### src/rtl/rggen_apb_register_adapter.sv
// rggen_apb_register_adapter
//   Bridges an APB4 completer port onto the register-level request/response
//   bus of a register block. One register request is launched per APB
//   transfer and held until the addressed register reports ready. Read data
//   and status are collected from all attached registers and returned as a
//   registered APB response.
//
// Ports:
//   i_clk, i_rst_n          clock, asynchronous active-low reset
//   i_psel .. i_pwdata      APB4 request (i_pprot ignored)
//   o_pready, o_prdata,
//   o_pslverr               APB4 response (registered)
//   o_register_*            request fields broadcast to every register
//   i_register_active       per-register address match (one-hot)
//   i_register_ready        per-register ready
//   i_register_status       per-register 2-bit status
//   i_register_read_data    per-register read data
module rggen_apb_register_adapter #(
    parameter int unsigned                ADDRESS_WIDTH       = 16,
    parameter int unsigned                LOCAL_ADDRESS_WIDTH = 8,
    parameter int unsigned                BUS_WIDTH           = 32,
    parameter int unsigned                REGISTERS           = 1,
    parameter bit                         PRE_DECODE          = 1'b0,
    parameter bit [ADDRESS_WIDTH-1:0]     BASE_ADDRESS        = '0,
    parameter int unsigned                BYTE_SIZE           = 256,
    parameter bit                         ERROR_STATUS        = 1'b0,
    parameter bit [BUS_WIDTH-1:0]         DEFAULT_READ_DATA   = '0
) (
    input  logic                             i_clk,
    input  logic                             i_rst_n,
    input  logic                             i_psel,
    input  logic                             i_penable,
    input  logic [ADDRESS_WIDTH-1:0]         i_paddr,
    input  logic [2:0]                       i_pprot,
    input  logic                             i_pwrite,
    input  logic [BUS_WIDTH/8-1:0]           i_pstrb,
    input  logic [BUS_WIDTH-1:0]             i_pwdata,
    output logic                             o_pready,
    output logic [BUS_WIDTH-1:0]             o_prdata,
    output logic                             o_pslverr,
    output logic                             o_register_valid,
    output logic                             o_register_write,
    output logic [LOCAL_ADDRESS_WIDTH-1:0]   o_register_address,
    output logic [BUS_WIDTH-1:0]             o_register_write_data,
    output logic [BUS_WIDTH/8-1:0]           o_register_strobe,
    input  logic [REGISTERS-1:0]             i_register_active,
    input  logic [REGISTERS-1:0]             i_register_ready,
    input  logic [2*REGISTERS-1:0]           i_register_status,
    input  logic [BUS_WIDTH*REGISTERS-1:0]   i_register_read_data
);

    typedef logic [ADDRESS_WIDTH:0]         ext_addr_t;
    typedef logic [LOCAL_ADDRESS_WIDTH-1:0] local_addr_t;

    // One extra bit so BASE_ADDRESS + BYTE_SIZE - 1 cannot wrap.
    localparam ext_addr_t   RANGE_BEGIN  = ext_addr_t'(BASE_ADDRESS);
    localparam ext_addr_t   RANGE_END    = ext_addr_t'(BASE_ADDRESS) + ext_addr_t'(BYTE_SIZE) - ext_addr_t'(1);
    localparam local_addr_t ADDRESS_MASK = ~local_addr_t'(BUS_WIDTH / 8 - 1);

    typedef enum logic [1:0] {
        IDLE,
        BUSY,
        ACK
    } state_t;

    state_t               state;
    state_t               state_next;
    logic                 in_range;
    logic                 hit;
    logic                 done;
    logic [BUS_WIDTH-1:0] collected_data;
    logic [1:0]           collected_status;
    logic                 register_valid;
    logic                 latch_rsp;
    logic                 force_miss;
    logic                 unused_bits;

    // Request fields follow the APB inputs, which are stable for the transfer.
    assign o_register_write      = i_pwrite;
    assign o_register_write_data = i_pwdata;
    assign o_register_strobe     = i_pwrite ? i_pstrb : '1;
    assign o_register_address    = local_addr_t'(i_paddr - BASE_ADDRESS) & ADDRESS_MASK;

    assign in_range = !PRE_DECODE ||
                      ((ext_addr_t'(i_paddr) >= RANGE_BEGIN) && (ext_addr_t'(i_paddr) <= RANGE_END));

    assign hit  = |i_register_active;
    assign done = !hit || |(i_register_active & i_register_ready);

    // Active is one-hot, so a plain OR of the gated lanes selects the hit.
    always_comb begin
        collected_data   = '0;
        collected_status = '0;
        for (int unsigned i = 0; i < REGISTERS; i++) begin
            if (i_register_active[i]) begin
                collected_data   = collected_data   | i_register_read_data[i*BUS_WIDTH +: BUS_WIDTH];
                collected_status = collected_status | i_register_status[2*i +: 2];
            end
        end
    end

    always_comb begin
        state_next     = state;
        register_valid = 1'b0;
        latch_rsp      = 1'b0;
        force_miss     = 1'b0;
        unique case (state)
            IDLE: begin
                register_valid = i_psel && in_range;
                if (i_psel) begin
                    if (!in_range) begin
                        latch_rsp  = 1'b1;
                        force_miss = 1'b1;
                        state_next = ACK;
                    end else if (done) begin
                        latch_rsp  = 1'b1;
                        state_next = ACK;
                    end else begin
                        state_next = BUSY;
                    end
                end
            end
            BUSY: begin
                // A master dropping psel mid-transfer abandons it silently.
                register_valid = i_psel;
                if (!i_psel) begin
                    state_next = IDLE;
                end else if (done) begin
                    latch_rsp  = 1'b1;
                    state_next = ACK;
                end
            end
            ACK: begin
                state_next = IDLE;
            end
            default: begin
                state_next = IDLE;
            end
        endcase
    end

    always_ff @(posedge i_clk or negedge i_rst_n) begin
        if (!i_rst_n) begin
            state     <= IDLE;
            o_prdata  <= '0;
            o_pslverr <= 1'b0;
        end else begin
            state <= state_next;
            if (latch_rsp) begin
                if (force_miss || !hit) begin
                    o_prdata  <= DEFAULT_READ_DATA;
                    o_pslverr <= ERROR_STATUS;
                end else begin
                    o_prdata  <= collected_data;
                    o_pslverr <= collected_status[1];
                end
            end
        end
    end

    assign o_pready = (state == ACK);
    // Reset must silence the request immediately even while psel is held.
    assign o_register_valid = register_valid && i_rst_n;

    assign unused_bits = ^{i_penable, i_pprot, collected_status[0]};

endmodule

### config.mk
export PLATFORM = asap7
export DESIGN_NAME = rggen_apb_register_adapter
export DESIGN_NICKNAME = d
export VERILOG_FILES = /design/src/rtl/rggen_apb_register_adapter.sv
export SDC_FILE = /design/constraint.sdc
export NUM_CORES = 1
export LEC_CHECK = 0
export ABC_CLOCK_PERIOD_IN_PS = 161
export BUFFER_PORTS_ARGS = -buffer_cell BUFx2_ASAP7_75t_R
export CAP_MARGIN = 0
export CORE_MARGIN = 1
export CORE_UTILIZATION = 36
export CORNER = TC
export DETAILED_ROUTE_END_ITERATION = 16
export PLACE_DENSITY_LB_ADDON = 0.2
export RECOVER_POWER = 100
export SLEW_MARGIN = 20
export SYNTH_ARGS = -nofsm -noshare
export SYNTH_HDL_FRONTEND = slang
export SYNTH_SLANG_ARGS = --single-unit
### constraint.sdc
# times in ps, capacitances in fF
create_clock -name i_clk -period 161 [get_ports i_clk]
set_input_delay 32.2 -clock i_clk [delete_from_list [all_inputs] [get_ports i_clk]]
set_output_delay 32.2 -clock i_clk [all_outputs]
set_load 3 [all_outputs]
Yosys cells after proc, flatten, opt, wreduce, memory -nomap -nowiden. Index checks and enable logic that the tools add are counted.

Bits in registers: 35. Latch bits: 0. Bits in writable memories: 0. ROM bits: 0. Input bits: 96. Output and inout port bits: 80. Memories kept: 0.

$add $sub $neg: 0. $mul: 0. Divide/modulo/power cells: 0. Order comparisons: 0. Eq/ne operators: 4. Shift-type cells: 0. Muxes and demuxes: 12. Bitwise operators: 1. Reductions and logical operators: 6.

Operators by type and width (number): 32-bit 2-to-1 mux (1); 2-bit 2-to-1 mux (4); 1-bit 2-to-1 mux (5); 4-bit 2-to-1 mux (1); 2-bit case mux with 2 select lines (1); 3-bit inequality test (second input constant) (1); 2-bit by 1-bit equality test with 1-bit output (second input constant) (1); 2-bit equality test (second input constant) (1); 2-bit zero test (1); 2-bit inequality test (second input constant) (1); 2-bit AND reduction (1); 2-bit OR reduction (1); 1-bit AND (1); 1-bit logical AND (1); 1-bit zero test (1); 1-bit logical OR (1).

Logic depth before layout (Yosys ltp). Gate-level depths: netlist of the first run.

Word-level depth: 5. Gate-level depth with buffers: 4. Mapped depth without buffers: 3.

Least setup slack after synthesis of the first run. Ideal clock, no wire load.

Path type: reg-to-reg. Start point: register state[1]. End point: register o_prdata[0]. Library setup time: 18.9 ps. Arrival: 166.1 ps. Required time: 142.1 ps. Slack: -24.0 ps. Stages on the path, launching flop included: 4. Buffers on the path: 1. Period minus slack after synthesis: 185.0 ps. Cells stage by stage: DFFASRHQNx1 > AND4x2 > BUFx6f > AO22x2.

Cells in the longest elaborated chain, start to end: 3. Elaborated cells on any way between the ends: 4.

Ends and longest elaborated chain: start, declared (line 66) `state_t state;`; start signal, assigned (line 148) `state <= state_next;`; 2-bit by 1-bit equality test with 1-bit output / 2-bit zero test (equally long branches) (line 107) `unique case (state)`; 2-bit OR reduction (no line) (*); 1-bit 2-to-1 mux (*); end signal, assigned (line 154) `o_prdata <= collected_data;`; end, declared (line 39) `output logic [BUS_WIDTH-1:0] o_prdata,`.

Mark *: on every way between the ends. The rest lies on a longest branch, timed or not. A chain may end at the register's enable or synchronous reset.

Worst setup path in the final report of the first run.
Start point: register state[1]. End point: output o_pready.

Cells in the longest elaborated chain, start to end: 1.

Ends and longest elaborated chain: 2-bit equality test (line 161) `assign o_pready = (state == ACK);`; end, declared (line 38) `output logic o_pready,`.

No other way between the ends.

==> impl_metrics.toml, run 1 <==
[status]
status = "complete, but fails checks"
violations = "setup timing"

[hold_path]
min_from = "i_register_active"
hp-class = "in2reg"

[clocking]
clock_path_buffers = 2
numCtsBuffers = 5
cts_tree = "done"
path_clk_slew_ps = 29
cts-root-buf = "BUFx2"
cts_sinks = 35
clk-insertion-delay-late_ps = 50
htreeDepth = 2

[worst_setup_path]
critical_path.max_fanout = 3
arrival_ps = 185
startpoint = "state[1]"
cp-end-kind = "primary output"
rr_startpoint = "state[1]"
worstSetupPathType = "reg2out"
worst_setup_path_start_kind = "flop"
cp_data_required_time_ps = 129

[power]
ir_worst_vdd_mv = 3.314
power_switching_w = 0.0001767
p_int_w = 0.0003498
leakagePower_nw = 28.86
power_frac_comb_pct = 38.1
fin_total_pwr_w = 0.0005266
seq_power_share_pct = 40.3
clkPwrFrac_pct = 21.6
p_per_area_nw_per_um2 = 14390
switching_share_pct = 33.56

[grt]
grt_max_degree = 36
grt_pass1_vias = 1925
grt_pass1_wl_um = 897
track_usage_pct = 6.652
grt-ovfl-total = 0

[synthesis]
syn-cell-area_sq_um = 24.67
yosys.area.top_type = "DFFASRHQNx1"
synth_top_area_share_pct = 53.78
synthDistinctLibCells = 14
synth_cells = 167
yosysWarnings = 1
synthTopCellsByArea = "DFFASRHQNx1 54%, AO22x2 18%, BUFx2 12%"
ys_seq_elements = 35
synth.yosys.seq_area_share_pct = 53.78
avgSynthCellArea_sq_um = 0.1477

[timing]
hold_viol_final = 0
relSlewSlack_pct = 52.49
setup_viol = 69
finalCritPeriodShare_pct = 134.9
clock_skew_ps = 3.942
fmax_mhz = 4605
setup_ws_ps = -56.18
max_slew.worst_pin.slew_ps = 152.0
rsz0062_at_grt = "true"
finalCriticalPeriod_ps = 217.2
slew_violations = 0

[floorplanning]
initial_core_util_pct = 37.10
io_pins = 176
fp.dieH_um = 10.28
core_area_sq_um = 66.48
fp.dieArea_sq_um = 105.6
die_x_um = 10.28
rows = 30

[drt]
routed_wl_um = 562
route.m4.wl_um = 53
remaining_drc_errors = 0
m2_length_um = 206
vias = 1912
drt_first_pass_iters = 4
wire_per_inst_um = 1.536
drt_iter0_markers = 8
m3_length_um = 253
vias_per_cell = 5.224
drtAntennaViolNets = 0

[place]
port_buffers = 82
place_congestion = 0.5151
pre_cts_ws_ps = -18.81
hpwl_um = 385.1

[job]
cap_violations = 0

[final_layout]
area_growth_pct = 48.35
num_antenna_cells = 0
final_util_pct = 55.04
fin_nets = 403
drive_above_1_share_pct = 61.76
==> timing repair <==
| item | in CTS | in global routing |
|---|---|---|
| setup buffers | 11 | 6 |
| cloned | 3 | 0 |
| setup endpoints to repair | 68 | 69 |
| hold endpoints to repair | 34 | 1 |
| pin swaps | 2 | 0 |
| resized for setup | 48 | 1 |
| hold buffers | 34 | 1 |
==> layout by cell type (no fill, tap or decap), drive strengths merged <==
master	Yosys	final
TIEHI	1	35
AND2	1	1
AO21	1	1
AO22	33	33
DFFASRHQN	35	35
AND3	1	1
BUF	47	151
INV	40	40
AND4	2	2
TIELO	1	2
NAND2	5	5
==> kinds of logic (layout without fill, tap and decap cells) <==
logic type	count (synthesis)	count (layout)	share of synthesized area [%]
buffers and inverters	87	191	22.75
DFF	35	35	53.78
AOI/OAI and AO/OA	34	34	19.74
and+or+nand+nor	9	9	3.369
other	2	37	0.3546
==> cell type report <==
type                       count  area [sq um]
clock buffer                   6        0.4374
fill                         377         29.89
inverter                      40         1.779
multi-input combinational     43         5.745
sequential                    35         13.27
tap                           60         1.750
tie                           37         1.618
timing repair buffer         145         12.00
==> flip-flops by register name, indices dropped and copies added, names as in the netlist <==
name and cells:
o_pslverr 1, o_prdata 32, state 2
==> layer usage <==
metal,up-vias,part of all wire (%),GRT usage [%]
M2,958,37,13.35
M3,106,45,12.37
M5,22,8.2,3.271
M7,-,0,0
M4,102,9.4,3.593
M6,0,0.36,0.5435
M1,724,-,-
==> final timing paths <==
path                            slack, ps  depth (start not counted)            to
worst max-delay path                  -56                          4      o_pready
worst min-delay path                   13                          3      state[0]
worst max register to register        -44                          4  o_prdata[22]
worst min register to register         67                          2  o_prdata[21]
max in group asynchronous             104                          2     o_pslverr
min in group asynchronous              23                          2      state[0]
==> per-stage QoR <==
step | hold WS, ps | instance area, sq um | setup TNS (ps) | instances
floorplan | 11.04 | 26.21 | -680.9 | 202
global placement | 56.01 | 31.01 | -478.6 | 305
detailed placement | 56.27 | 31.01 | -515.0 | 305
CTS | 0.9185 | 36.00 | -2152 | 359
global route | 9.687 | 36.60 | -2537 | 366
finish | 13.43 | 36.60 | -2080 | 366
==> worst max-delay path, stage by stage, from the launching register on <==
cell	delay, ps
DFFASRHQNx1	65
BUFx3	26
INVx2	7
AND2x2	19
BUFx6f	17
==> cells in the mapped netlist, drive strengths merged <==
library cell	instances
AND2	1
AND3	1
AND4	2
AO21	1
AO22	33
BUF	47
DFFASRHQN	35
INV	40
NAND2	5
TIEHI	1
TIELO	1
==> power by group through the flow <==
stage / registers (W) / logic [W] / clock network, W
3_5_place_dp: 0.000218 / 0.000154 / 0
5_1_grt: 0.000213 / 0.000210 / 0.000125
6_report: 0.000212 / 0.000201 / 0.000114
4_1_cts: 0.000212 / 0.000195 / 0.000117
3_3_place_gp: 0.000217 / 0.000153 / 0
2_1_floorplan: 0.000217 / 0.000123 / 0
Power figures use the tool's default switching activity.
==> run 2, diff against run 1 <==
--- a/config.mk
+++ b/config.mk
@@ -11,6 +11,7 @@
 export CORE_MARGIN = 1
 export CORE_UTILIZATION = 36
 export CORNER = TC
+export CTS_BUF_LIST = BUFx8_ASAP7_75t_R BUFx16f_ASAP7_75t_R
 export DETAILED_ROUTE_END_ITERATION = 16
 export PLACE_DENSITY_LB_ADDON = 0.2
 export RECOVER_POWER = 100
==> run 2 against run 1 <==
  * The run still ends with setup timing unresolved
  * Largest power group unchanged
  * Sequential power is essentially flat
  * Register-to-register slack gained 4 ps
  * Count of clock-buffer cells in the layout fell by 1
  * Wire length shrank 7.7%
  * Clock skew down 2.2 ps
  * Die area stayed put
  * Flip-flop and latch count stayed put
  * Fmax is 4.0% higher
==> impl_metrics.toml, run 2 (synthesized netlist as in run 1, its figures left out) <==
[clocking]
htreeDepth = 2
clock_path_buffers = 2
clk-insertion-delay-late_ps = 46
cts-root-buf = "BUFx8"
cts_sinks = 35
cts_tree = "done"
path_clk_slew_ps = 14
postCtsHoldBufs = 0
numCtsBuffers = 5

[drt]
vias_per_cell = 5.363
route.m4.wl_um = 54
m2_length_um = 199
drt_iter0_markers = 9
routed_wl_um = 519
drt_first_pass_iters = 2
drtAntennaViolNets = 0
wire_per_inst_um = 1.568
vias = 1775
remaining_drc_errors = 0
m3_length_um = 214

[timing]
clock_skew_ps = 1.791
fmax_mhz = 4787
setup_ws_ps = -47.90
hold_viol_final = 0
slew_violations = 0
relSlewSlack_pct = 53.05
finalCriticalPeriod_ps = 208.9
finalCritPeriodShare_pct = 129.8
rsz0062_at_grt = "true"
max_slew.worst_pin.slew_ps = 150.2
setup_viol = 69

[power]
leakagePower_nw = 27.28
p_per_area_nw_per_um2 = 16990
ir_worst_vdd_mv = 4.831
fin_total_pwr_w = 0.0005864

[grt]
grt_pass1_vias = 1741
track_usage_pct = 6.122
grt_pass1_wl_um = 821
grt_max_degree = 36
grt-ovfl-total = 0

[worst_setup_path]
worst_setup_path_start_kind = "flop"
cp_num_buf_inv = 3
cp_cell_sequence = "BUFx3, INVx2, AND2x2, BUFx6f"
crit_slowest_cell = "DFFASRHQNx1"
cp_data_required_time_ps = 129
cp-end-kind = "primary output"
arrival_ps = 177
crit_family = "flip-flops"
slowest_delay_ps = 61
worstSetupPathType = "reg2out"
critical_path_depth = 4
critical_path.max_fanout = 3
rr_worst_depth = 4

[final_layout]
final_util_pct = 51.93
largest_reg_flops = 32
largestRegisters = "o_prdata: 32 flops, state: 2 flops, o_pslverr: 1 flops"
area_growth_pct = 39.95
top_register = "o_prdata"
num_antenna_cells = 0
final_common_cell = "BUFx3"
fin_nets = 368
final_cell_mix = "53 x BUFx3, 48 x BUFx2, 39 x INVx1"
fillers = 395
drive_above_1_share_pct = 56.46

[job]
cap_violations = 0

[place]
place_congestion = 0.5151
hpwl_um = 385.1
port_buffers = 82

[status]
status = "complete, but fails checks"
violations = "setup timing"

[floorplanning]
fp.dieH_um = 10.28
rows = 30
io_pins = 176
core_area_sq_um = 66.48
fp.dieArea_sq_um = 105.6
initial_core_util_pct = 37.10
die_x_um = 10.28

[hold_path]
hp-class = "in2reg"
hold_path_depth = 2
run 2: final cells by class:
type	instances	area, sq um	area share (%)
clock buffers	5	0.8748	2.534
clock inverters	1	0.04374	0.1267
inverters	40	1.779	5.152
multi-input cells	43	5.745	16.64
flip-flops and latches	35	13.27	38.43
well taps	60	1.750	5.068
tie cells	37	1.618	4.688
repair buffers	110	9.448	27.36
run 2: worst paths after layout:
check | end | start | slack, ps
worst max-delay path | o_pready | state[1] | -48
worst min-delay path | state[0] | i_register_active | 5
worst max register to register | o_prdata[22] | state[1] | -39
worst min register to register | o_prdata[21] | o_prdata[21] | 68
max in group asynchronous | o_pslverr | i_rst_n | 101
min in group asynchronous | state[0] | i_rst_n | 30
run 2: routing by layer:
layer	global-route usage, %	part of all wire [%]	up-vias
M1	-	-	654
M2	12.72	38	896
M3	10.44	41	102
M4	3.593	10	101
M5	3.466	9.2	22
M6	0.5435	0.39	0
M7	0	0	-
run 2: what timing repair did:
action / 4_1_cts / 5_1_grt
gates cloned: 3 / 0
endpoints found under the setup margin: 68 / 69
pin swaps: 2 / 0
setup buffers: 12 / 5
gates resized for setup: 48 / 1
run 2: report_power, final:
part           leakage, nW  switching [W]  internal, W
Sequential            5.36     0.00000763     0.000206
Combinational         20.7      0.0000891    0.0000967
Clock                 1.22      0.0000799     0.000107
Total                 27.3       0.000177     0.000410
run 2: per-stage QoR:
step | cells | TNS (ps) | instance area (sq um) | setup WS (ps) | hold slack (ps)
2_1_floorplan | 202 | -680.9 | 26.21 | -22.18 | 11.04
3_3_place_gp | 305 | -478.6 | 31.01 | -15.81 | 56.01
3_5_place_dp | 305 | -515.0 | 31.01 | -18.81 | 56.27
4_1_cts | 326 | -1679 | 34.09 | -48.01 | 5.254
5_1_grt | 331 | -2064 | 34.53 | -53.94 | 3.921
6_report | 331 | -1673 | 34.53 | -47.90 | 5.319
